This run uses the ASAP7 PDK with modified .lib files. The gates' delay, capacitance and power values were changed, so the results differ from those of the original ASAP7. The other PDK files (.lef, .gds, wire RC) are unchanged.

## config.mk

```make
export PLATFORM = asap7
export DESIGN_NAME = mix_engine
export DESIGN_NICKNAME = d
export VERILOG_FILES = /design/src/rtl/mix_engine.sv
export SDC_FILE = /design/constraint.sdc
export NUM_CORES = 1
export LEC_CHECK = 0
export ABC_AREA = 1
export BUFFER_PORTS_ARGS = -buffer_cell BUFx2_ASAP7_75t_R
export CAP_MARGIN = 20
export CORE_MARGIN = 1.2
export CORE_UTILIZATION = 37
export CORNER = TC
export DETAILED_ROUTE_END_ITERATION = 8
export PLACE_DENSITY = 0.53
export SLEW_MARGIN = 20
export SYNTH_ARGS = -nofsm -noshare
export SYNTH_HDL_FRONTEND = slang
export SYNTH_SLANG_ARGS = --single-unit
export TC_NLDM_LIB_FILES = /design/modified/asap7sc7p5t_AO_RVT_TT_nldm_211120.lib /design/modified/asap7sc7p5t_INVBUF_RVT_TT_nldm_220122.lib /design/modified/asap7sc7p5t_OA_RVT_TT_nldm_211120.lib /design/modified/asap7sc7p5t_SIMPLE_RVT_TT_nldm_211120.lib /design/modified/asap7sc7p5t_SEQ_RVT_TT_nldm_220123.lib
```

## constraint.sdc

```tcl
# times in ps, capacitances in fF
create_clock -name i_clk -period 2960 [get_ports i_clk]
set_clock_uncertainty 20 [all_clocks]
set_input_delay 296 -clock i_clk [delete_from_list [all_inputs] [get_ports i_clk]]
set_output_delay 296 -clock i_clk [all_outputs]
set_load 1 [all_outputs]
```

## src/rtl/mix_engine.sv

```systemverilog
// mix_engine: multi-channel SDRAM sample mixer.
// Each armed channel owns a header word (sample count) followed by packed
// stereo samples. Every frame fetches one sample per active channel,
// attenuates each lane by its channel's shift, sums with saturation and
// presents the result for INTERP audio handshakes.
module mix_engine #(
    parameter int NCH    = 4,
    parameter int AW     = 23,
    parameter int INTERP = 2,
    parameter int GW     = 3
) (
    input  logic                     i_clk,
    input  logic                     i_rst_n,
    input  logic                     start_valid,
    input  logic [$clog2(NCH)-1:0]   start_ch,
    input  logic [AW-1:0]            start_addr,
    input  logic [NCH*GW-1:0]        gain,
    input  logic                     stop,
    output logic [NCH-1:0]           ch_active,
    output logic                     done,
    output logic                     mem_read,
    output logic [AW-1:0]            mem_addr,
    input  logic [31:0]              mem_readdata,
    input  logic                     mem_finished,
    output logic                     aud_valid,
    output logic [31:0]              aud_data,
    input  logic                     aud_ready
);

    localparam int CW = $clog2(NCH);
    localparam int SW = 16 + CW;
    localparam int HW = 4;
    localparam logic signed [SW-1:0] SAT_MAX = SW'(32767);
    localparam logic signed [SW-1:0] SAT_MIN = SW'(-32768);

    typedef enum logic [2:0] {
        IDLE  = 3'd0,
        HDR   = 3'd1,
        FETCH = 3'd2,
        SUM   = 3'd3,
        PLAY  = 3'd4
    } state_t;

    state_t            r_state;
    logic [NCH-1:0]    r_pending;
    logic [NCH-1:0]    r_ch_active;
    logic [AW-1:0]     r_saddr [NCH];
    logic [AW-1:0]     r_rd    [NCH];
    logic [AW-1:0]     r_end   [NCH];
    logic [31:0]       r_samp  [NCH];
    logic [CW-1:0]     r_idx;
    logic [CW-1:0]     r_cur;
    logic [HW-1:0]     r_hs;
    logic              r_any_act;
    logic              r_mem_read;
    logic [AW-1:0]     r_mem_addr;
    logic              r_aud_valid;
    logic [31:0]       r_aud_data;
    logic              r_done;

    logic [NCH-1:0]    w_set;
    logic [NCH-1:0]    w_cur_mask;
    logic [NCH-1:0]    w_pend_after_hdr;
    logic [CW-1:0]     w_low;
    logic signed [SW-1:0] w_acc_l;
    logic signed [SW-1:0] w_acc_r;
    logic [31:0]       w_mix;

    // Sign-extend one 16-bit lane to the accumulator width and attenuate it.
    function automatic logic signed [SW-1:0] f_lane(input logic [15:0] s, input logic [GW-1:0] g);
        logic signed [SW-1:0] e;
        e = {{(SW-16){s[15]}}, s};
        return e >>> g;
    endfunction

    // Clamp an accumulated lane to the signed 16-bit range.
    function automatic logic [15:0] f_sat(input logic signed [SW-1:0] v);
        logic [15:0] res;
        if (v > SAT_MAX) begin
            res = 16'h7FFF;
        end else if (v < SAT_MIN) begin
            res = 16'h8000;
        end else begin
            res = v[15:0];
        end
        return res;
    endfunction

    assign ch_active = r_ch_active;
    assign done      = r_done;
    assign mem_read  = r_mem_read;
    assign mem_addr  = r_mem_addr;
    assign aud_valid = r_aud_valid;
    assign aud_data  = r_aud_data;

    // One-hot masks for a new arm request and the header currently in flight.
    always_comb begin
        w_set      = '0;
        w_cur_mask = '0;
        if (start_valid) begin
            w_set[start_ch] = 1'b1;
        end else begin
            w_set = '0;
        end
        w_cur_mask[r_cur] = 1'b1;
        w_pend_after_hdr  = (r_pending & ~w_cur_mask) | w_set;
    end

    // Lowest-index pending channel gets its header serviced first.
    always_comb begin
        w_low = '0;
        for (int c = NCH - 1; c >= 0; c--) begin
            w_low = r_pending[c] ? CW'(c) : w_low;
        end
    end

    // Attenuate and sum every channel's latched sample, then saturate per lane.
    always_comb begin
        w_acc_l = '0;
        w_acc_r = '0;
        for (int c = 0; c < NCH; c++) begin
            w_acc_l = w_acc_l + f_lane(r_samp[c][31:16], gain[c*GW +: GW]);
            w_acc_r = w_acc_r + f_lane(r_samp[c][15:0],  gain[c*GW +: GW]);
        end
        w_mix = {f_sat(w_acc_l), f_sat(w_acc_r)};
    end

    // Control FSM with all datapath registers; stop overrides everything.
    always_ff @(posedge i_clk or negedge i_rst_n) begin
        if (!i_rst_n) begin
            r_state     <= IDLE;
            r_pending   <= '0;
            r_ch_active <= '0;
            r_idx       <= '0;
            r_cur       <= '0;
            r_hs        <= '0;
            r_any_act   <= 1'b0;
            r_mem_read  <= 1'b0;
            r_mem_addr  <= '0;
            r_aud_valid <= 1'b0;
            r_aud_data  <= 32'h0000_0000;
            r_done      <= 1'b0;
            for (int c = 0; c < NCH; c++) begin
                r_saddr[c] <= '0;
                r_rd[c]    <= '0;
                r_end[c]   <= '0;
                r_samp[c]  <= 32'h0000_0000;
            end
        end else if (stop) begin
            r_state     <= IDLE;
            r_pending   <= '0;
            r_ch_active <= '0;
            r_idx       <= '0;
            r_hs        <= '0;
            r_any_act   <= 1'b0;
            r_mem_read  <= 1'b0;
            r_aud_valid <= 1'b0;
            r_done      <= 1'b1;
        end else begin
            r_done    <= 1'b0;
            r_pending <= r_pending | w_set;
            if (start_valid) begin
                r_saddr[start_ch] <= start_addr;
            end
            case (r_state)
                IDLE: begin
                    if (|(r_pending | w_set)) begin
                        r_state <= HDR;
                    end else begin
                        r_state <= IDLE;
                    end
                end
                HDR: begin
                    if (!r_mem_read) begin
                        r_cur      <= w_low;
                        r_mem_read <= 1'b1;
                        r_mem_addr <= r_saddr[w_low];
                    end else if (mem_finished) begin
                        r_mem_read         <= 1'b0;
                        r_rd[r_cur]        <= r_mem_addr + AW'(1);
                        r_end[r_cur]       <= r_mem_addr + AW'(1) + mem_readdata[AW-1:0];
                        r_ch_active[r_cur] <= |mem_readdata[AW-1:0];
                        r_pending          <= w_pend_after_hdr;
                        if (|w_pend_after_hdr) begin
                            r_state <= HDR;
                        end else begin
                            r_state   <= FETCH;
                            r_idx     <= '0;
                            r_any_act <= 1'b0;
                        end
                    end
                end
                FETCH: begin
                    if (!r_mem_read) begin
                        r_any_act <= r_any_act | r_ch_active[r_idx];
                        if (r_ch_active[r_idx]) begin
                            r_mem_read <= 1'b1;
                            r_mem_addr <= r_rd[r_idx];
                        end else begin
                            r_samp[r_idx] <= 32'h0000_0000;
                            if (r_idx == CW'(NCH - 1)) begin
                                r_idx   <= '0;
                                r_state <= SUM;
                            end else begin
                                r_idx <= r_idx + CW'(1);
                            end
                        end
                    end else if (mem_finished) begin
                        r_mem_read    <= 1'b0;
                        r_samp[r_idx] <= mem_readdata;
                        r_rd[r_idx]   <= r_rd[r_idx] + AW'(1);
                        if ((r_rd[r_idx] + AW'(1)) == r_end[r_idx]) begin
                            r_ch_active[r_idx] <= 1'b0;
                        end
                        if (r_idx == CW'(NCH - 1)) begin
                            r_idx   <= '0;
                            r_state <= SUM;
                        end else begin
                            r_idx <= r_idx + CW'(1);
                        end
                    end
                end
                SUM: begin
                    r_aud_data <= w_mix;
                    if (!r_any_act && (r_pending == '0)) begin
                        r_state <= IDLE;
                        r_done  <= 1'b1;
                    end else begin
                        r_state     <= PLAY;
                        r_aud_valid <= 1'b1;
                        r_hs        <= '0;
                    end
                end
                PLAY: begin
                    if (aud_ready) begin
                        if (r_hs == HW'(INTERP - 1)) begin
                            r_hs        <= '0;
                            r_aud_valid <= 1'b0;
                            if (|(r_pending | w_set)) begin
                                r_state <= HDR;
                            end else begin
                                r_state   <= FETCH;
                                r_idx     <= '0;
                                r_any_act <= 1'b0;
                            end
                        end else begin
                            r_hs <= r_hs + HW'(1);
                        end
                    end
                end
                default: begin
                    r_state     <= IDLE;
                    r_mem_read  <= 1'b0;
                    r_aud_valid <= 1'b0;
                end
            endcase
        end
    end

endmodule

```

## asap7_excerpts/config.mk

```make
# Some lines of asap7/config.mk
# The design's config.mk overrides what is set with ?=.
export DONT_USE_CELLS          = *x1p*_ASAP7* *xp*_ASAP7*
export DONT_USE_CELLS          += SDF* ICG*
export PLACE_DENSITY ?= 0.60
export MIN_ROUTING_LAYER       ?= M2
export MIN_CLK_ROUTING_LAYER   ?= M4
export MAX_ROUTING_LAYER       ?= M7
```

## asap7_excerpts/tech.lef

```lef
# Some lines of asap7/lef/asap7_tech_1x_201209.lef
LAYER M1
  TYPE ROUTING ;
  DIRECTION VERTICAL ;
  PITCH 0.036 ;
  WIDTH 0.018 ;
END M1
LAYER M2
  TYPE ROUTING ;
  DIRECTION HORIZONTAL ;
  WIDTH 0.018 ;
  PITCH 0.045 0.036 ;
END M2
LAYER M3
  TYPE ROUTING ;
  DIRECTION VERTICAL ;
  PITCH 0.036 ;
  WIDTH 0.018 ;
END M3
LAYER M4
  TYPE ROUTING ;
  DIRECTION HORIZONTAL ;
  PITCH 0.048 ;
  WIDTH 0.024 ;
END M4
LAYER M5
  TYPE ROUTING ;
  DIRECTION VERTICAL ;
  PITCH 0.048 ;
  WIDTH 0.024 ;
END M5
LAYER M6
  TYPE ROUTING ;
  DIRECTION HORIZONTAL ;
  PITCH 0.064 ;
  WIDTH 0.032 ;
END M6
LAYER M7
  TYPE ROUTING ;
  DIRECTION VERTICAL ;
  PITCH 0.064 ;
  WIDTH 0.032 ;
  TYPE ROUTING ;
  DIRECTION VERTICAL ;
END M7
# Some lines of asap7/lef/asap7sc7p5t_28_R_1x_220121a.lef
SITE asap7sc7p5t
  CLASS CORE ;
  SIZE 0.054 BY 0.270 ;
END asap7sc7p5t
```

## asap7_excerpts/setRC.tcl

```tcl
# Some lines of asap7/setRC.tcl
# kohm/um and fF/um, for estimates until the routed wires are extracted.
set_layer_rc -layer M2 -resistance 4.62311E-02 -capacitance 1.84542E-01
set_layer_rc -layer M3 -resistance 3.63251E-02 -capacitance 1.53955E-01
set_layer_rc -layer M4 -resistance 2.03083E-02 -capacitance 1.89434E-01
set_layer_rc -layer M5 -resistance 1.93005E-02 -capacitance 1.71593E-01
set_layer_rc -layer M6 -resistance 1.18619E-02 -capacitance 1.76146E-01
set_layer_rc -layer M7 -resistance 1.25311E-02 -capacitance 1.47030E-01
set_wire_rc -signal -resistance 3.23151E-02 -capacitance 1.73323E-01
set_wire_rc -clock -resistance 5.13971E-02 -capacitance 1.44549E-01
```

## asap7_excerpts/modified/cells.lib

```liberty
/* modified .lib (not the original values) */
/* Excerpt of the modified library that the flow read. Cells: for some kinds of gate, the type with
   the most instances after synthesis (run 1). Some cells of the worst setup path after layout (run
   1) are included. Delay tables are given for some arcs of that path, cut to the rows and columns
   near its slews and loads. Of an arc's conditions, only those that set its delay on the path are
   kept. Further tables are examples, with their first few index points only. Units and nominal
   conditions, the same in each file, are given once. Everything else is left out. */
/* /design/modified/asap7sc7p5t_AO_RVT_TT_nldm_211120.lib (modified) */
library (asap7sc7p5t_AO_RVT_TT_nldm_211120) {
  delay_model : table_lookup;
  capacitive_load_unit (1,ff);
  leakage_power_unit : "1pW";
  time_unit : "1ps";
  voltage_unit : "1V";
  input_threshold_pct_fall : 50;
  input_threshold_pct_rise : 50;
  nom_voltage : 0.7;
  output_threshold_pct_fall : 50;
  output_threshold_pct_rise : 50;
  slew_lower_threshold_pct_fall : 10;
  slew_lower_threshold_pct_rise : 10;
  slew_upper_threshold_pct_fall : 90;
  slew_upper_threshold_pct_rise : 90;
  lu_table_template (delay_template_7x7_x1) {
    variable_1 : input_net_transition;
    variable_2 : total_output_net_capacitance;
  }
  power_lut_template (power_template_7x7_x1) {
    variable_1 : input_transition_time;
    variable_2 : total_output_net_capacitance;
  }
  cell (AO21x1_ASAP7_75t_R) {
    area : 0.08748;
    leakage_power () {
      value : 188.066;
    }
    pin (Y) {
      direction : output;
      function : "(A1 * A2) + (B)";
      max_capacitance : 46.08;
      timing () {
        related_pin : "A2";
        timing_sense : positive_unate;
        timing_type : combinational;
        cell_fall (delay_template_7x7_x1) {
          index_1 ("80, 160, 320");
          index_2 ("0.72, 1.44, 2.88, 5.76");
          values ( \
            "36.1886, 39.5328, 45.1686, 55.3587", \
            "45.9431, 49.5315, 55.3366, 65.5958", \
            "59.5534, 63.6462, 69.9828, 80.5293" \
          );
        }
      }
      internal_power () {
        related_pin : "B";
        when : "(!A1 * !A2)";
        rise_power (power_template_7x7_x1) {
          index_1 ("5, 10, 20");
          index_2 ("0.72, 1.44");
          values ( \
            "0.204165, 0.212355", \
            "0.195762, 0.203489", \
            "0.187529, 0.194041" \
          );
        }
      }
    }
    pin (A1) {
      direction : input;
      capacitance : 0.472621;
      rise_capacitance : 0.472621;
      fall_capacitance : 0.465357;
    }
    pin (A2) {
      direction : input;
      capacitance : 0.484517;
      rise_capacitance : 0.484517;
      fall_capacitance : 0.484168;
    }
    pin (B) {
      direction : input;
      capacitance : 0.485126;
      rise_capacitance : 0.479833;
      fall_capacitance : 0.485126;
    }
  }
}
/* /design/modified/asap7sc7p5t_INVBUF_RVT_TT_nldm_220122.lib (modified) */
library (asap7sc7p5t_INVBUF_RVT_TT_nldm_211120) {
  lu_table_template (delay_template_7x7_x1) {
    variable_1 : input_net_transition;
    variable_2 : total_output_net_capacitance;
  }
  cell (BUFx2_ASAP7_75t_R) {
    area : 0.0729;
    leakage_power () {
      value : 113.234;
    }
    pin (Y) {
      direction : output;
      function : "A";
      max_capacitance : 92.16;
    }
    pin (A) {
      direction : input;
      capacitance : 0.544965;
      rise_capacitance : 0.544965;
      fall_capacitance : 0.544915;
    }
  }
  cell (BUFx3_ASAP7_75t_R) {
    area : 0.08748;
    pin (Y) {
      direction : output;
      function : "A";
      max_capacitance : 92.16;
      timing () {
        related_pin : "A";
        timing_sense : positive_unate;
        timing_type : combinational;
        cell_rise (delay_template_7x7_x1) {
          index_1 ("10, 20");
          index_2 ("23.04, 46.08");
          values ( \
            "88.3, 145.714", \
            "94.2412, 151.661" \
          );
        }
      }
    }
    pin (A) {
      direction : input;
      capacitance : 0.642182;
      rise_capacitance : 0.642182;
      fall_capacitance : 0.642157;
    }
  }
  cell (INVx1_ASAP7_75t_R) {
    area : 0.04374;
    leakage_power () {
      value : 63.9485;
    }
    pin (Y) {
      direction : output;
      function : "!A";
      max_capacitance : 46.08;
      timing () {
        related_pin : "A";
        timing_sense : negative_unate;
        timing_type : combinational;
        cell_rise (delay_template_7x7_x1) {
          index_1 ("40, 80");
          index_2 ("1.44, 2.88, 5.76");
          values ( \
            "23.1824, 31.6244, 44.7573", \
            "31.4981, 43.3896, 60.838" \
          );
        }
      }
    }
    pin (A) {
      direction : input;
      capacitance : 0.638526;
      rise_capacitance : 0.638526;
      fall_capacitance : 0.638236;
    }
  }
}
/* /design/modified/asap7sc7p5t_OA_RVT_TT_nldm_211120.lib (modified) */
library (asap7sc7p5t_OA_RVT_TT_nldm_211120) {
  lu_table_template (delay_template_7x7_x1) {
    variable_1 : input_net_transition;
    variable_2 : total_output_net_capacitance;
  }
  cell (OA21x2_ASAP7_75t_R) {
    area : 0.10206;
    leakage_power () {
      value : 254.285;
    }
    pin (Y) {
      direction : output;
      function : "(A1 * B) + (A2 * B)";
      max_capacitance : 92.16;
    }
    pin (A1) {
      direction : input;
      capacitance : 0.599059;
      rise_capacitance : 0.590917;
      fall_capacitance : 0.599059;
    }
    pin (A2) {
      direction : input;
      capacitance : 0.631682;
      rise_capacitance : 0.630638;
      fall_capacitance : 0.631682;
    }
    pin (B) {
      direction : input;
      capacitance : 0.618466;
      rise_capacitance : 0.618466;
      fall_capacitance : 0.61032;
    }
  }
  cell (OAI21x1_ASAP7_75t_R) {
    area : 0.11664;
    pin (Y) {
      direction : output;
      function : "(!A1 * !A2) + (!B)";
      max_capacitance : 46.08;
      timing () {
        related_pin : "B";
        timing_sense : negative_unate;
        timing_type : combinational;
        when : "(!A1 * A2)";
        cell_fall (delay_template_7x7_x1) {
          index_1 ("40, 80");
          index_2 ("2.88, 5.76, 11.52");
          values ( \
            "33.5838, 46.0752, 68.0424", \
            "44.1964, 60.5467, 85.9047" \
          );
        }
      }
    }
    pin (A1) {
      direction : input;
      capacitance : 1.20139;
      rise_capacitance : 1.20139;
      fall_capacitance : 1.18481;
    }
    pin (A2) {
      direction : input;
      capacitance : 1.0287;
      rise_capacitance : 1.0287;
      fall_capacitance : 1.02862;
    }
    pin (B) {
      direction : input;
      capacitance : 1.35075;
      rise_capacitance : 1.34843;
      fall_capacitance : 1.35075;
    }
  }
}
/* /design/modified/asap7sc7p5t_SIMPLE_RVT_TT_nldm_211120.lib (modified) */
library (asap7sc7p5t_SIMPLE_RVT_TT_nldm_211120) {
  lu_table_template (delay_template_7x7_x1) {
    variable_1 : input_net_transition;
    variable_2 : total_output_net_capacitance;
  }
  power_lut_template (power_template_7x7_x1) {
    variable_1 : input_transition_time;
    variable_2 : total_output_net_capacitance;
  }
  cell (AND2x2_ASAP7_75t_R) {
    area : 0.08748;
    leakage_power () {
      value : 152.782;
    }
    pin (Y) {
      direction : output;
      function : "(A * B)";
      max_capacitance : 92.16;
      timing () {
        related_pin : "B";
        timing_sense : positive_unate;
        timing_type : combinational;
        cell_rise (delay_template_7x7_x1) {
          index_1 ("20, 40");
          index_2 ("1.44, 2.88");
          values ( \
            "34.4488, 39.5665", \
            "41.7354, 46.9782" \
          );
        }
      }
    }
    pin (A) {
      direction : input;
      capacitance : 0.43016;
      rise_capacitance : 0.43016;
      fall_capacitance : 0.418392;
    }
    pin (B) {
      direction : input;
      capacitance : 0.468427;
      rise_capacitance : 0.468162;
      fall_capacitance : 0.468427;
    }
  }
  cell (FAx1_ASAP7_75t_R) {
    area : 0.20412;
    leakage_power () {
      value : 258.871;
    }
    pin (CON) {
      direction : output;
      function : "(!A * !B) + (!A * !CI) + (!B * !CI)";
      max_capacitance : 46.08;
      timing () {
        related_pin : "B";
        timing_sense : negative_unate;
        timing_type : combinational;
        when : "(A * !CI)";
        cell_fall (delay_template_7x7_x1) {
          index_1 ("20, 40, 80, 160");
          index_2 ("1.44, 2.88");
          values ( \
            "47.819, 64.0714", \
            "59.93, 76.4903", \
            "78.3956, 99.7827", \
            "102.318, 131.184" \
          );
        }
      }
    }
    pin (SN) {
      direction : output;
      function : "(A * B * !CI) + (A * !B * CI) + (!A * B * CI) + (!A * !B * !CI)";
      max_capacitance : 46.08;
    }
    pin (A) {
      direction : input;
      capacitance : 1.90004;
      rise_capacitance : 1.89622;
      fall_capacitance : 1.90004;
    }
    pin (B) {
      direction : input;
      capacitance : 2.07658;
      rise_capacitance : 2.07569;
      fall_capacitance : 2.07658;
    }
    pin (CI) {
      direction : input;
      capacitance : 1.55424;
      rise_capacitance : 1.55199;
      fall_capacitance : 1.55424;
    }
  }
  cell (NAND2x1_ASAP7_75t_R) {
    area : 0.08748;
    leakage_power () {
      value : 115.869;
    }
    pin (Y) {
      direction : output;
      function : "(!A) + (!B)";
      max_capacitance : 46.08;
      timing () {
        related_pin : "A";
        timing_sense : negative_unate;
        timing_type : combinational;
        cell_rise (delay_template_7x7_x1) {
          index_1 ("20, 40, 80");
          index_2 ("0.72, 1.44");
          values ( \
            "28.8238, 34.3207", \
            "39.0366, 46.3361", \
            "53.4199, 63.7709" \
          );
        }
      }
    }
    pin (A) {
      direction : input;
      capacitance : 0.81195;
      rise_capacitance : 0.81195;
      fall_capacitance : 0.782256;
    }
    pin (B) {
      direction : input;
      capacitance : 0.812071;
      rise_capacitance : 0.810851;
      fall_capacitance : 0.812071;
    }
  }
  cell (NOR2x1_ASAP7_75t_R) {
    area : 0.08748;
    leakage_power () {
      value : 95.1928;
    }
    pin (Y) {
      direction : output;
      function : "(!A * !B)";
      max_capacitance : 46.08;
      timing () {
        related_pin : "B";
        timing_sense : negative_unate;
        timing_type : combinational;
        cell_fall (delay_template_7x7_x1) {
          index_1 ("10, 20");
          index_2 ("0.72, 1.44");
          values ( \
            "15.6753, 19.9671", \
            "20.21, 25.663" \
          );
        }
      }
      internal_power () {
        related_pin : "B";
        rise_power (power_template_7x7_x1) {
          index_1 ("5, 10");
          index_2 ("0.72, 1.44, 2.88");
          values ( \
            "0.399142, 0.406964, 0.412585", \
            "0.386487, 0.398524, 0.401863" \
          );
        }
      }
    }
    pin (A) {
      direction : input;
      capacitance : 0.871183;
      rise_capacitance : 0.838456;
      fall_capacitance : 0.871183;
    }
    pin (B) {
      direction : input;
      capacitance : 0.884947;
      rise_capacitance : 0.884947;
      fall_capacitance : 0.882798;
    }
  }
  cell (OR3x1_ASAP7_75t_R) {
    area : 0.08748;
    leakage_power () {
      value : 122.495;
    }
    pin (Y) {
      direction : output;
      function : "(A) + (B) + (C)";
      max_capacitance : 46.08;
      timing () {
        related_pin : "A";
        timing_sense : positive_unate;
        timing_type : combinational;
        cell_rise (delay_template_7x7_x1) {
          index_1 ("5, 10, 20");
          index_2 ("0.72, 1.44, 2.88");
          values ( \
            "24.4806, 30.1116, 40.8125", \
            "27.5639, 33.1842, 43.902", \
            "32.8539, 38.4878, 49.2174" \
          );
        }
      }
    }
    pin (A) {
      direction : input;
      capacitance : 0.680235;
      rise_capacitance : 0.680235;
      fall_capacitance : 0.677824;
    }
    pin (B) {
      direction : input;
      capacitance : 0.636021;
      rise_capacitance : 0.623004;
      fall_capacitance : 0.636021;
    }
    pin (C) {
      direction : input;
      capacitance : 0.63635;
      rise_capacitance : 0.622119;
      fall_capacitance : 0.63635;
    }
  }
  cell (TIEHIx1_ASAP7_75t_R) {
    area : 0.04374;
    leakage_power () {
      value : 0.68393;
    }
    pin (H) {
      direction : output;
      function : "1";
    }
  }
  cell (XOR2x2_ASAP7_75t_R) {
    area : 0.16038;
    leakage_power () {
      value : 296.726;
    }
    pin (Y) {
      direction : output;
      function : "(A * !B) + (!A * B)";
      max_capacitance : 92.16;
      timing () {
        related_pin : "A";
        timing_sense : positive_unate;
        timing_type : combinational;
        when : "!B";
        cell_rise (delay_template_7x7_x1) {
          index_1 ("5, 10");
          index_2 ("1.44, 2.88, 5.76");
          values ( \
            "38.2996, 44.795, 55.9271", \
            "40.3052, 46.7962, 57.9281" \
          );
        }
      }
    }
    pin (A) {
      direction : input;
      capacitance : 0.819545;
      rise_capacitance : 0.746841;
      fall_capacitance : 0.819545;
    }
    pin (B) {
      direction : input;
      capacitance : 0.865108;
      rise_capacitance : 0.865108;
      fall_capacitance : 0.85826;
    }
  }
}
/* /design/modified/asap7sc7p5t_SEQ_RVT_TT_nldm_220123.lib (modified) */
library (asap7sc7p5t_SEQ_RVT_TT_nldm_220123) {
  lu_table_template (delay_template_7x7) {
    variable_1 : input_net_transition;
    variable_2 : total_output_net_capacitance;
  }
  power_lut_template (passive_power_template_7x1) {
    variable_1 : input_transition_time;
  }
  cell (DFFASRHQNx1_ASAP7_75t_R) {
    area : 0.37908;
    leakage_power () {
      value : 372.236;
    }
    pin (QN) {
      direction : output;
      function : "IQN";
      max_capacitance : 46.08;
      timing () {
        related_pin : "CLK";
        timing_sense : non_unate;
        timing_type : rising_edge;
        cell_rise (delay_template_7x7) {
          index_1 ("5, 10, 20");
          index_2 ("0.72, 1.44, 2.88");
          values ( \
            "64.6204, 71.1555, 81.902", \
            "66.7935, 73.3265, 84.0803", \
            "71.0213, 77.5761, 88.3183" \
          );
        }
      }
    }
    pin (CLK) {
      direction : input;
      capacitance : 0.435125;
      rise_capacitance : 0.435125;
      fall_capacitance : 0.43343;
      internal_power () {
        when : "(!D * !RESETN * !SETN * !QN)";
        rise_power (passive_power_template_7x1) {
          index_1 ("5, 10");
          values ( \
            "0.491306, 0.485959" \
          );
        }
      }
    }
    pin (D) {
      direction : input;
      capacitance : 0.527978;
      rise_capacitance : 0.527978;
      fall_capacitance : 0.52523;
    }
    pin (RESETN) {
      direction : input;
      capacitance : 0.695403;
      rise_capacitance : 0.695403;
      fall_capacitance : 0.693085;
    }
    pin (SETN) {
      direction : input;
      capacitance : 1.01468;
      rise_capacitance : 1.01261;
      fall_capacitance : 1.01468;
    }
    ff (IQN,IQNN) {
      clear : "!SETN";
      clocked_on : "CLK";
      next_state : "!D";
      preset : "!RESETN";
    }
  }
}
```

The following results are with the modified .lib, not the original.
The excerpt's cells in the synthesized netlist (run 1)
instances and area
  cell type                      number  area (µm²)
  AO21x1                         724     63.336
  INVx1                          692     30.268
  NOR2x1                         574     50.214
  DFFASRHQNx1                    482     182.717
  AND2x2                         268     23.445
  BUFx2                          223     16.257
  OA21x2                         123     12.553
  OAI21x1                        105     12.247
  NAND2x1                        89      7.786
  OR3x1                          67      5.861
  FAx1                           64      13.064
  XOR2x2                         52      8.340
  BUFx3                          7       0.612
  TIEHIx1                        1       0.044
  types not in the excerpt (32)  731     90.498
  all cells                      4202    517.240

Worst setup path after layout (run 1), arc by arc
With extracted wires. A load is pins plus wire; the timer also models wire resistance, so a delay can differ from the table's value at that load.

launch
  kind = input to register
  arrival at the input port = 296.0 ps

arcs
  cell type  timing arc  edges         input wire delay (ps)  slew at the input (ps)  fanout  load capacitance (fF)  cell delay (ps)
  BUFx2      A to Y      rise to rise  0.1                    0.2                     1       0.67                   25.5
  BUFx3      A to Y      rise to rise  0.0                    13.8                    45      33.33                  105.2
  INVx1      A to Y      rise to fall  13.2                   213.2                   16      10.46                  107.6
  AO21x1     A2 to Y     fall to fall  1.0                    142.1                   2       1.47                   47.4
  NOR2x1     B to Y      fall to rise  0.1                    18.3                    1       0.66                   19.9
  INVx1      A to Y      rise to fall  0.0                    49.3                    1       0.54                   14.5
  OA211x2    B to Y      fall to fall  0.0                    15.8                    1       1.04                   50.4
  AOI21x1    B to Y      fall to rise  0.1                    23.5                    1       2.27                   22.8
  FAx1       A to SN     rise to fall  0.3                    49.2                    1       0.83                   98.8
  INVx1      A to Y      fall to rise  0.0                    66.2                    1       2.19                   34.1
  FAx1       B to CON    rise to fall  0.2                    40.5                    3       2.60                   73.5
  FAx1       CON to SN   fall to rise  0.0                    117.3                   3       2.34                   98.3
  INVx1      A to Y      rise to fall  0.3                    164.5                   1       1.61                   37.0
  FAx1       CI to CON   fall to rise  0.1                    46.2                    2       2.25                   84.7
  MAJx2      B to Y      rise to rise  0.2                    120.1                   1       0.67                   89.6
  INVx1      A to Y      rise to fall  0.0                    26.5                    1       0.55                   11.5
  AO21x1     A1 to Y     fall to fall  0.0                    11.6                    2       1.44                   25.4
  AO221x1    B2 to Y     fall to fall  0.1                    16.5                    3       2.67                   40.3
  NAND2x1    A to Y      fall to rise  0.2                    27.3                    2       1.10                   35.8
  AND2x2     B to Y      rise to rise  0.1                    36.8                    2       1.65                   41.3
  NOR2x1     B to Y      rise to fall  0.1                    19.0                    1       0.95                   21.4
  NOR2x1     B to Y      fall to rise  0.1                    26.3                    3       3.33                   43.8
  OAI21x1    B to Y      rise to fall  0.3                    62.4                    14      9.54                   68.6
  AO21x1     A1 to Y     fall to fall  2.6                    100.4                   1       0.93                   42.3
  AOI21x1    A2 to Y     fall to rise  0.1                    13.8                    1       0.60                   12.4

at the end point
  arrival time = 1567.5 ps
  data required time = 3116.0 ps
  path slack = 1548.5 ps

The following results are with the modified .lib, not the original.
==> results.txt, run 1 <==
Gpl congestion - 0.6001
Clock Latency Late Sink - 221 ps
Worst-Margin Slew - 241.2 ps
Tcrit/Tclk final - 47.68%
DR iter-0 viols - 951
TNS Setup - 0 ps
Buffers on Ports - 136
Die area - 0.001583 sq mm
Routed wl M3 - 7.510 mm
Largest cells by area after synthesis - DFFASRHQNx1 35%, AO21x1 12%, NOR2x1 9.7%
Mean Syn Cell Area - 0.1231 sq um
DRC - 0
Setup bufs post-CTS - 0
M2 Wirelength - 5.613 mm
Post-synth ARST share - 100.0%
Fmax - 0.7085 GHz
Clk buf depth - 3
Grt total ovfl - 0
Diode count - 0
Die width - 39.79 um
Endpoints failing setup - 0
CTS Buf Count - 29
Syn Inst Count - 4202
Fin nets - 4831
Clock slew at reported path FFs - 33 ps
Top Metal Used - M5
CP arrival - 1568 ps
Post-synth top flop - DFFASRHQNx1
Largest net degree at the start of global routing - 70
Die Height - 39.79 um
Layout cell share with drive strength beyond 1 - 17.97%
Sequential cell area fraction in the yosys report - 35.33%
Synth top area share - 35.33%
Crit path max fanout - 45
Dpl hpwl - 10.74 mm
M4 wire len - 1.027 mm
Number of fill cells in the layout - 7247
VDD IR max - 1037 uV
Warnings from Yosys - 1
Number of routed nets with antenna violations - 0
Status - finished clean
Min Tclk post-route - 1411 ps
HP Class - register to register
Startpoint types - primary input
Via count - 38530
Slew Viols, Final - 0
First-pass GRT wire length - 20.93 mm
DR pass1 iterations - 4
Core ar. - 0.001380 sq mm
IO Pins - 137
Static Leak - 514.6 nW
Relative max-transition margin - 24.62%
Kind of end point of the critical path - register
Total Routing Usage GR - 10.68%
Worst setup path category - primary input to register
Clk root buf - BUFx8
Number of distinct library cells after synthesis - 46
Power density over the cells - 2538 mW/mm^2
H-tree levels - 1
Row count - 137
Vias per Instance - 7.620
WP data required - 3116 ps
#FFs+latches synth - 482
CTS tree - built
Leading area contributor after synthesis - DFFASRHQNx1
RSZ-0062 raised after global routing - false
Avg WL per Cell - 2.858 um
Total power - 1.424 mW
Vias in the first global route - 33080
Most common cell in the synthesized netlist - AO21x1
Total wire length - 14.45 mm
Fin. Hold Viols - 0
Top post-synthesis cells by count - 724 x AO21x1, 692 x INVx1, 574 x NOR2x1
Synthesized cell area - 517.2 sq um
Starting Density - 37.47%
Clk sink count - 482
Max-cap violations - 0
Area Growth Syn to Fin - 8.507%
CTS Hold Bufs - 0
Post-CTS sizing - 0
## report_power, final
| group | total (mW) | switching (mW) | leakage [nW] | internal, mW |
|---|---|---|---|---|
| registers | 0.497 | 0.0407 | 108 | 0.456 |
| logic | 0.761 | 0.326 | 391 | 0.435 |
| clock network | 0.166 | 0.0706 | 15.5 | 0.0954 |
## cell type report
class,count,area [sq um],share of cell area (%)
Multi-Input combinational cell,2787,286.1,50.97
Sequential cell,482,182.7,32.56
Inverter,695,30.52,5.437
Tie cell,482,21.08,3.756
Timing Repair Buffer,215,18.57,3.310
Clock buffer,47,11.56,2.060
Tap cell,343,10.00,1.782
Clock inverter,5,0.7144,0.1273
## final timing paths
kind,from,to,slack (ps),cells past startpoint
setup / recovery,gain[0],aud_data[26]$_DFFE_PN0P_,1549,24
hold / removal,r_rd[34]$_DFFE_PN0P_,r_rd[34]$_DFFE_PN0P_,48,1
setup reg to reg,r_idx[0]$_DFFE_PN0P_,ch_active[1]$_DFFE_PN0P_,1699,20
hold reg to reg,r_rd[34]$_DFFE_PN0P_,r_rd[34]$_DFFE_PN0P_,48,1
max in group asynchronous,i_rst_n,r_samp[126]$_DFFE_PN0P_,2393,4
min in group asynchronous,i_rst_n,r_saddr[44]$_DFFE_PN0P_,62,1
## cell families after synthesis
group,after synthesis,synth area share [%]
compound gates,1434,29.36
fa+ha+maj,67,2.602
simple gates,1200,20.68
xor+xnor,86,2.667
other cells,1,0.008456
flops,482,35.33
buf+inv,932,9.358
## metal layers
| metal | up-vias | GRT usage (%) |
|---|---|---|
| M4 | 186 | 1.702 |
| M3 | 1803 | 23.30 |
| M2 | 22410 | 25.20 |
| M5 | 0 | 1.455 |
| M1 | 14130 | - |
| M6 | 0 | 0 |
| M7 | - | 0 |
## worst max-delay path, cell delays in order
cell	delay [ps]
BUFx2	26
BUFx3	105
INVx1	108
AO21x1	47
NOR2x1	20
INVx1	15
OA211x2	50
AOI21x1	23
FAx1	99
INVx1	34
FAx1	172
INVx1	37
FAx1	85
MAJx2	90
INVx1	11
AO21x1	25
AO221x1	40
NAND2x1	36
AND2x2	41
NOR2x1	21
NOR2x1	44
OAI21x1	69
AO21x1	42
AOI21x1	12
## layout by cell type, fill, tap and decap left out, drive strengths merged, types with 6 or more instances in the layout
cell type,instances
AOI21,207
AO221,18
NOR3,6
AO22,12
AOI211,29
OA211,41
NOR2,582
DFFASRHQN,482
OA22,32
NAND2,90
AOI22,71
AO21,724
INV,699
AND4,7
OAI22,10
AND2,272
XNOR2,34
AND3,163
OA21,123
BUF,262
OAI21,105
AO32,42
TIEHI,482
FA,64
OR3,67
XOR2,52
AOI221,18
## state kept, by name (all words and copies together) (netlist names), 2 cells and up
| name | flops |
|---|---|
| r_pending | 4 |
| r_end | 92 |
| r_saddr | 92 |
| mem_addr | 23 |
| r_rd | 92 |
| r_hs | 4 |
| r_samp | 128 |
| r_idx | 2 |
| ch_active | 4 |
| r_cur | 2 |
| aud_data | 32 |
| r_state | 3 |
## metrics by stage
step / cells / util (%) / hold slack [ps] / setup slack [ps] / instance area [sq um]
after floorplan: 4683 / - / 45.14 / 1482 / 538.3
after global placement: 4988 / 39.57 / 48.61 / 1351 / 546.1
after detailed placement: 4995 / 39.62 / 49.38 / 1339 / 546.8
after CTS: 5047 / 40.51 / 48.24 / 1566 / 559.1
after global routing: 5056 / 40.66 / 43.97 / 1488 / 561.2
final: 5056 / 40.66 / 48.49 / 1549 / 561.2
Power figures use the tool's default switching activity.
==> run 2, diff against run 1 <==
==> constraint.sdc (replaced) <==
# times in ps, capacitances in fF
create_clock -name i_clk -period 1320 [get_ports i_clk]
set_clock_uncertainty 20 [all_clocks]
set_input_delay 132 -clock i_clk [delete_from_list [all_inputs] [get_ports i_clk]]
set_output_delay 132 -clock i_clk [all_outputs]
set_load 1 [all_outputs]
The following results are with the modified .lib, not the original.
==> results.txt, run 2 (same netlist as run 1, synthesis figures left out) <==
Status - finished clean
H-tree levels - 1 (unchanged)
CTS Hold Bufs - 143 (+143)
VDD IR max - 3089 uV (+200%)
Die Height - 39.79 um (unchanged)
Crit-path cells - AND2x2 -> AO21x1 -> NOR2x1 -> INVx1 -> OA211x2 -> AOI21x1 -> FAx1 -> INVx1 -> FAx1 -> INVx1 -> FAx1 -> MAJx2 -> INVx1 -> AO21x1 -> AO221x1 -> NAND2x1 -> AND2x2 -> NOR2x1 -> NOR2x1 -> OAI21x1 -> AO21x1 -> AOI21x1
TNS Setup - 0 ps (unchanged)
Fin. Hold Viols - 0 (unchanged)
Placed Area - 549.9 sq um (+0.56%)
Setup bufs post-CTS - 0 (unchanged)
Tcrit/Tclk final - 89.10%
Fin area - 575.2 sq um (+2.5%)
Clk root buf - BUFx8
Vias per Instance - 7.506 (-1.5%)
Max FFs per register - 128 (unchanged)
Crit path max fanout - 14 (-69%)
Buffers on Ports - 136 (unchanged)
Avg WL per Cell - 2.769 um (-3.1%)
Total wire length - 14.47 mm (+0.14%)
DRC - 0 (unchanged)
Clock Latency Late Sink - 229 ps (+7 ps)
Clk buf depth - 3 (unchanged)
Endpoints failing setup - 0 (unchanged)
CTS Buf Count - 29 (unchanged)
Startpoint types - register
Register with the most flip-flops - r_samp
Final WS setup - 143.9 ps (-1405 ps)
Kind of end point of the critical path - register
Internal reg-to-reg setup slack - 144 ps (-1555 ps)
Vias in the first global route - 34150 (+3.2%)
Most frequent cells in the layout - 724 x AO21x1, 689 x INVx1, 574 x NOR2x1, 482 x DFFASRHQNx1, 482 x TIEHIx1
Layout cell share with drive strength beyond 1 - 20.83% (+2.9 points)
Clock slew at reported path FFs - 34 ps (about the same)
Largest net degree at the start of global routing - 62 (-11%)
First-pass GRT wire length - 21.11 mm (+0.85%)
Via count - 39230 (+1.8%)
DR iter-0 viols - 946 (-0.53%)
Slew Viols, Final - 0 (unchanged)
Power density over the cells - 5607 mW/mm^2 (+120%)
Die area - 0.001583 sq mm (unchanged)
Total power - 3.225 mW (+130%)
Relative max-transition margin - 20.59% (-4.0 points)
Clk sink count - 482 (unchanged)
Dpl hpwl - 10.84 mm (+0.91%)
Gpl congestion - 0.5996 (about the same)
RSZ-0062 raised after global routing - false
IO Pins - 137 (unchanged)
Area Growth Syn to Fin - 11.20%
Worst Reg2Reg Path Length in Cells - 22 (+10%)
Fmax - 0.8503 GHz
Starting Density - 37.47% (unchanged)
Worst setup path category - register to register
Row count - 137 (unchanged)
Static Leak - 526.1 nW (+2.2%)
CTS tree - built
Worst-Margin Slew - 254.1 ps (+12.90 ps)
Core ar. - 0.001380 sq mm (unchanged)
DR pass1 iterations - 4 (unchanged)
Min Tclk post-route - 1176 ps
Fin nets - 4999 (+3.5%)
Number of routed nets with antenna violations - 0 (unchanged)
Total Routing Usage GR - 10.73% (+0.048 points)
Diode count - 0 (unchanged)
Crit path top cell by count - INVx1
Worst path slowest cell - FAx1
WHS Path Cells - 4 (+3)
Max-cap violations - 0 (unchanged)
Grt total ovfl - 0 (unchanged)
Crit-path max cell delay - 165 ps (-7 ps)
HP Class - primary input to register
Hold WS - 12.58 ps (-35.91 ps)
Die width - 39.79 um (unchanged)
WP data required - 1493 ps (-1623 ps)
Placement Setup Slack - -37.62 ps (-1377 ps)
Commonest non-fill, non-tap cell in the layout - AO21x1
CP arrival - 1349 ps (-219 ps)
-- run 2: area by class of cell --
class                   instances  area (sq um)
inverters                     695         30.52
repair buffers                383         31.36
tie cells                     482         21.08
clock inverters                 9         1.575
clock buffers                  45         11.87
flip-flops and latches        482         182.7
multi-input cells            2787         286.1
fillers                      7340         805.0
well taps                     343         10.00
-- run 2: critical path, delay by kind of cell (launching register included) --
kind	cells	cell delay, ps
buffers and inverters	4	94
flip-flops	1	99
adder cells (fa/ha/maj)	4	428
AND/OR/NAND/NOR	6	211
AO/OA/AOI/OAI	8	286
-- run 2: power breakdown --
part	switching, mW	internal, mW
Clock	0.165	0.227
Combinational	0.735	0.985
Sequential	0.0908	1.02
Total	0.990	2.23
-- run 2: layer usage --
layer / global-route usage [%] / routed length (um)
M6: 0 / 6
M3: 23.19 / 7450
M7: 0 / 0
M5: 1.355 / 277
M2: 25.60 / 5624
M4: 1.794 / 1111
-- run 2: path summary, 6_finish.rpt --
path / end / start
worst max-delay path: aud_data[16]$_DFFE_PN0P_ / r_samp[117]$_DFFE_PN0P_
worst min-delay path: r_samp[5]$_DFFE_PN0P_ / mem_readdata[5]
worst max register to register: aud_data[16]$_DFFE_PN0P_ / r_samp[117]$_DFFE_PN0P_
worst min register to register: r_rd[34]$_DFFE_PN0P_ / r_rd[34]$_DFFE_PN0P_
max in group asynchronous: r_samp[127]$_DFFE_PN0P_ / i_rst_n
min in group asynchronous: done$_DFF_PN0_ / i_rst_n
-- run 2: stage by stage --
| stage | std cells | utilization [%] |
|---|---|---|
| global route | 5226 | 41.67 |
| CTS | 5220 | 41.58 |
| floorplan | 4683 | - |
| global placement | 5021 | 39.82 |
| detailed placement | 5023 | 39.84 |
| finish | 5226 | 41.67 |
==> run 3, diff against run 2 <==
--- a/config.mk
+++ b/config.mk
@@ -6,13 +6,13 @@
 export NUM_CORES = 1
 export LEC_CHECK = 0
 export ABC_AREA = 1
-export BUFFER_PORTS_ARGS = -buffer_cell BUFx2_ASAP7_75t_R
+export BUFFER_PORTS_ARGS = -buffer_cell BUFx4_ASAP7_75t_R
 export CAP_MARGIN = 20
 export CORE_MARGIN = 1.2
-export CORE_UTILIZATION = 37
+export CORE_UTILIZATION = 50
 export CORNER = TC
 export DETAILED_ROUTE_END_ITERATION = 8
-export PLACE_DENSITY = 0.53
+export PLACE_DENSITY = 0.68
 export SLEW_MARGIN = 20
 export SYNTH_ARGS = -nofsm -noshare
 export SYNTH_HDL_FRONTEND = slang
The following results are with the modified .lib, not the original.
==> results.txt, run 3 (same netlist as run 1, synthesis figures left out) <==
Row count - 118 (-14%)
Register with the most flip-flops - r_samp
CTS Hold Bufs - 114 (-20%)
Max-cap violations - 0 (unchanged)
Static Leak - 533.8 nW (+1.5%)
Clock slew at reported path FFs - 35 ps (about the same)
Hold path startpoint - start_addr[11]
Fmax - 0.8468 GHz (-0.40%)
Via count - 39340 (+0.29%)
VDD IR max - 3440 uV (+11%)
Worst Reg2Reg Path Length in Cells - 24 (+9.1%)
Max FFs per register - 128 (unchanged)
Worst Hold Endpoint - r_saddr[11]$_DFFE_PN0P_
Clk buf depth - 3 (unchanged)
Crit path max fanout - 16 (+2)
IO Pins - 137 (unchanged)
Worst-Margin Slew - 253.0 ps (-1.153 ps)
Die width - 34.56 um (-13%)
WHS Path Cells - 4 (unchanged)
DR pass1 iterations - 4 (unchanged)
Grt total ovfl - 0 (unchanged)
DR iter-0 viols - 810 (-14%)
HP Class - primary input to register
WP data required - 1492 ps (about the same)
Startpoint types - register
H-tree levels - 1 (unchanged)
Slew Viols, Final - 0 (unchanged)
Die Height - 34.56 um (-13%)
Commonest non-fill, non-tap cell in the layout - AO21x1
Fin nets - 4974 (-0.50%)
Avg WL per Cell - 2.593 um (-6.4%)
RSZ-0062 raised after global routing - false
RR Startpoint - r_samp[117]$_DFFE_PN0P_
Buffers on Ports - 136 (unchanged)
DRC - 0 (unchanged)
First-pass GRT wire length - 19.88 mm (-5.8%)
Total Routing Usage GR - 13.15% (+2.4 points)
Worst R2R End - aud_data[18]$_DFFE_PN0P_
Setup bufs post-CTS - 0 (unchanged)
Worst setup path category - register to register
Tcrit/Tclk final - 89.46% (+0.36 points)
Area Growth Syn to Fin - 11.46%
Relative max-transition margin - 20.95% (+0.36 points)
Die area - 0.001195 sq mm (-25%)
Total power - 3.227 mW (about the same)
Vias per Instance - 7.638 (+1.8%)
Kind of end point of the critical path - register
Dpl hpwl - 9.819 mm (-9.4%)
Gpl congestion - 0.5975 (-0.35%)
Total wire length - 13.36 mm (-7.7%)
CP arrival - 1353 ps (+4 ps)
Core ar. - 0.001022 sq mm (-26%)
Layout cell share with drive strength beyond 1 - 20.39% (-0.44 points)
Power density over the cells - 5596 mW/mm^2 (-0.20%)
Internal reg-to-reg setup slack - 139 ps (-5 ps)
CTS Buf Count - 28 (-3.4%)
Clk sink count - 482 (unchanged)
Fin. Hold Viols - 0 (unchanged)
Diode count - 0 (unchanged)
Endpoints failing setup - 0 (unchanged)
Most frequent cells in the layout - 724 x AO21x1, 688 x INVx1, 574 x NOR2x1, 482 x DFFASRHQNx1, 482 x TIEHIx1
CTS tree - built
Clock Latency Late Sink - 220 ps (-8 ps)
TNS Setup - 0 ps (unchanged)
Number of routed nets with antenna violations - 0 (unchanged)
Starting Density - 50.61% (+13 points)
Hold WS - 13.81 ps (+1.225 ps)
Min Tclk post-route - 1181 ps (+4.770 ps)
Clk root buf - BUFx8
Status - finished clean
Vias in the first global route - 34040 (-0.32%)
Largest net degree at the start of global routing - 94 (+52%)
run 3: cell types whose count changed in the layout (fill, tap and decap cells not counted), moves of 3 or more:
cell | before | now
BUFx2 | 281 | 120
BUFx4 | 0 | 135
INVx5 | 0 | 3
BUFx8 | 8 | 4
BUFx6f | 18 | 24
BUFx3 | 82 | 69
run 3: layout make-up:
| class | instances | area [sq um] |
|---|---|---|
| flip-flops and latches | 482 | 182.7 |
| clock buffers | 36 | 10.63 |
| clock inverters | 14 | 1.881 |
| repair buffers | 359 | 34.99 |
| inverters | 695 | 30.53 |
| well taps | 296 | 8.631 |
| fillers | 5620 | 445.4 |
| multi-input cells | 2787 | 286.1 |
| tie cells | 482 | 21.08 |
run 3: routing by layer:
metal  track usage [%]  wire, um  share of wire, %
M4               2.381      1456                11
M3               29.48      7121                53
M6                   0         3             0.022
M5               1.771       303               2.3
M7                   0         0                 0
M2               29.97      4472                33
run 3: how the worst max path moves through the flow:
stage,cells after the start,end,slack [ps],startpoint
2_1_floorplan,28,aud_data[21]$_DFFE_PN0P_,6,gain[0]
3_3_place_gp,22,aud_data[17]$_DFFE_PN0P_,12,gain[6]
6_report,24,aud_data[18]$_DFFE_PN0P_,139,r_samp[117]$_DFFE_PN0P_
5_1_grt,24,aud_data[18]$_DFFE_PN0P_,87,r_samp[117]$_DFFE_PN0P_
3_5_place_dp,24,aud_data[18]$_DFFE_PN0P_,-12,gain[6]
4_1_cts,24,aud_data[18]$_DFFE_PN0P_,123,r_samp[117]$_DFFE_PN0P_
run 3: metrics by stage:
step           instance area (sq um)  cells  util, %  setup slack [ps]
6_report                       576.5   5151    56.42             139.1
5_1_grt                        576.5   5151    56.42             87.00
4_1_cts                        572.7   5131    56.04             122.7
3_5_place_dp                   551.7   4967    53.99            -11.98
3_3_place_gp                   551.1   4961    53.93             12.42
2_1_floorplan                  538.3   4683        -             6.062
run 3: report_power, final:
part	total (mW)	switching, mW	internal (mW)
combinational	1.74	0.733	1.01
sequential	1.11	0.0901	1.02
clock	0.373	0.165	0.209
run 3: critical path, stage by stage, from the launching register on:
cell and delay (ps):
DFFASRHQNx1 99, AND2x2 48, AO21x1 27, NOR2x1 20, INVx1 13, OA211x2 49
AOI21x1 21, FAx1 105, INVx1 33, FAx1 177, INVx1 42, FAx1 72
MAJx2 95, INVx1 13, AO21x1 22, AO221x1 36, NAND2x1 25, AND2x2 39
INVx1 11, AND3x1 33, OA21x2 39, INVx1 52, OAI21x1 39, AOI21x1 15
INVx1 11
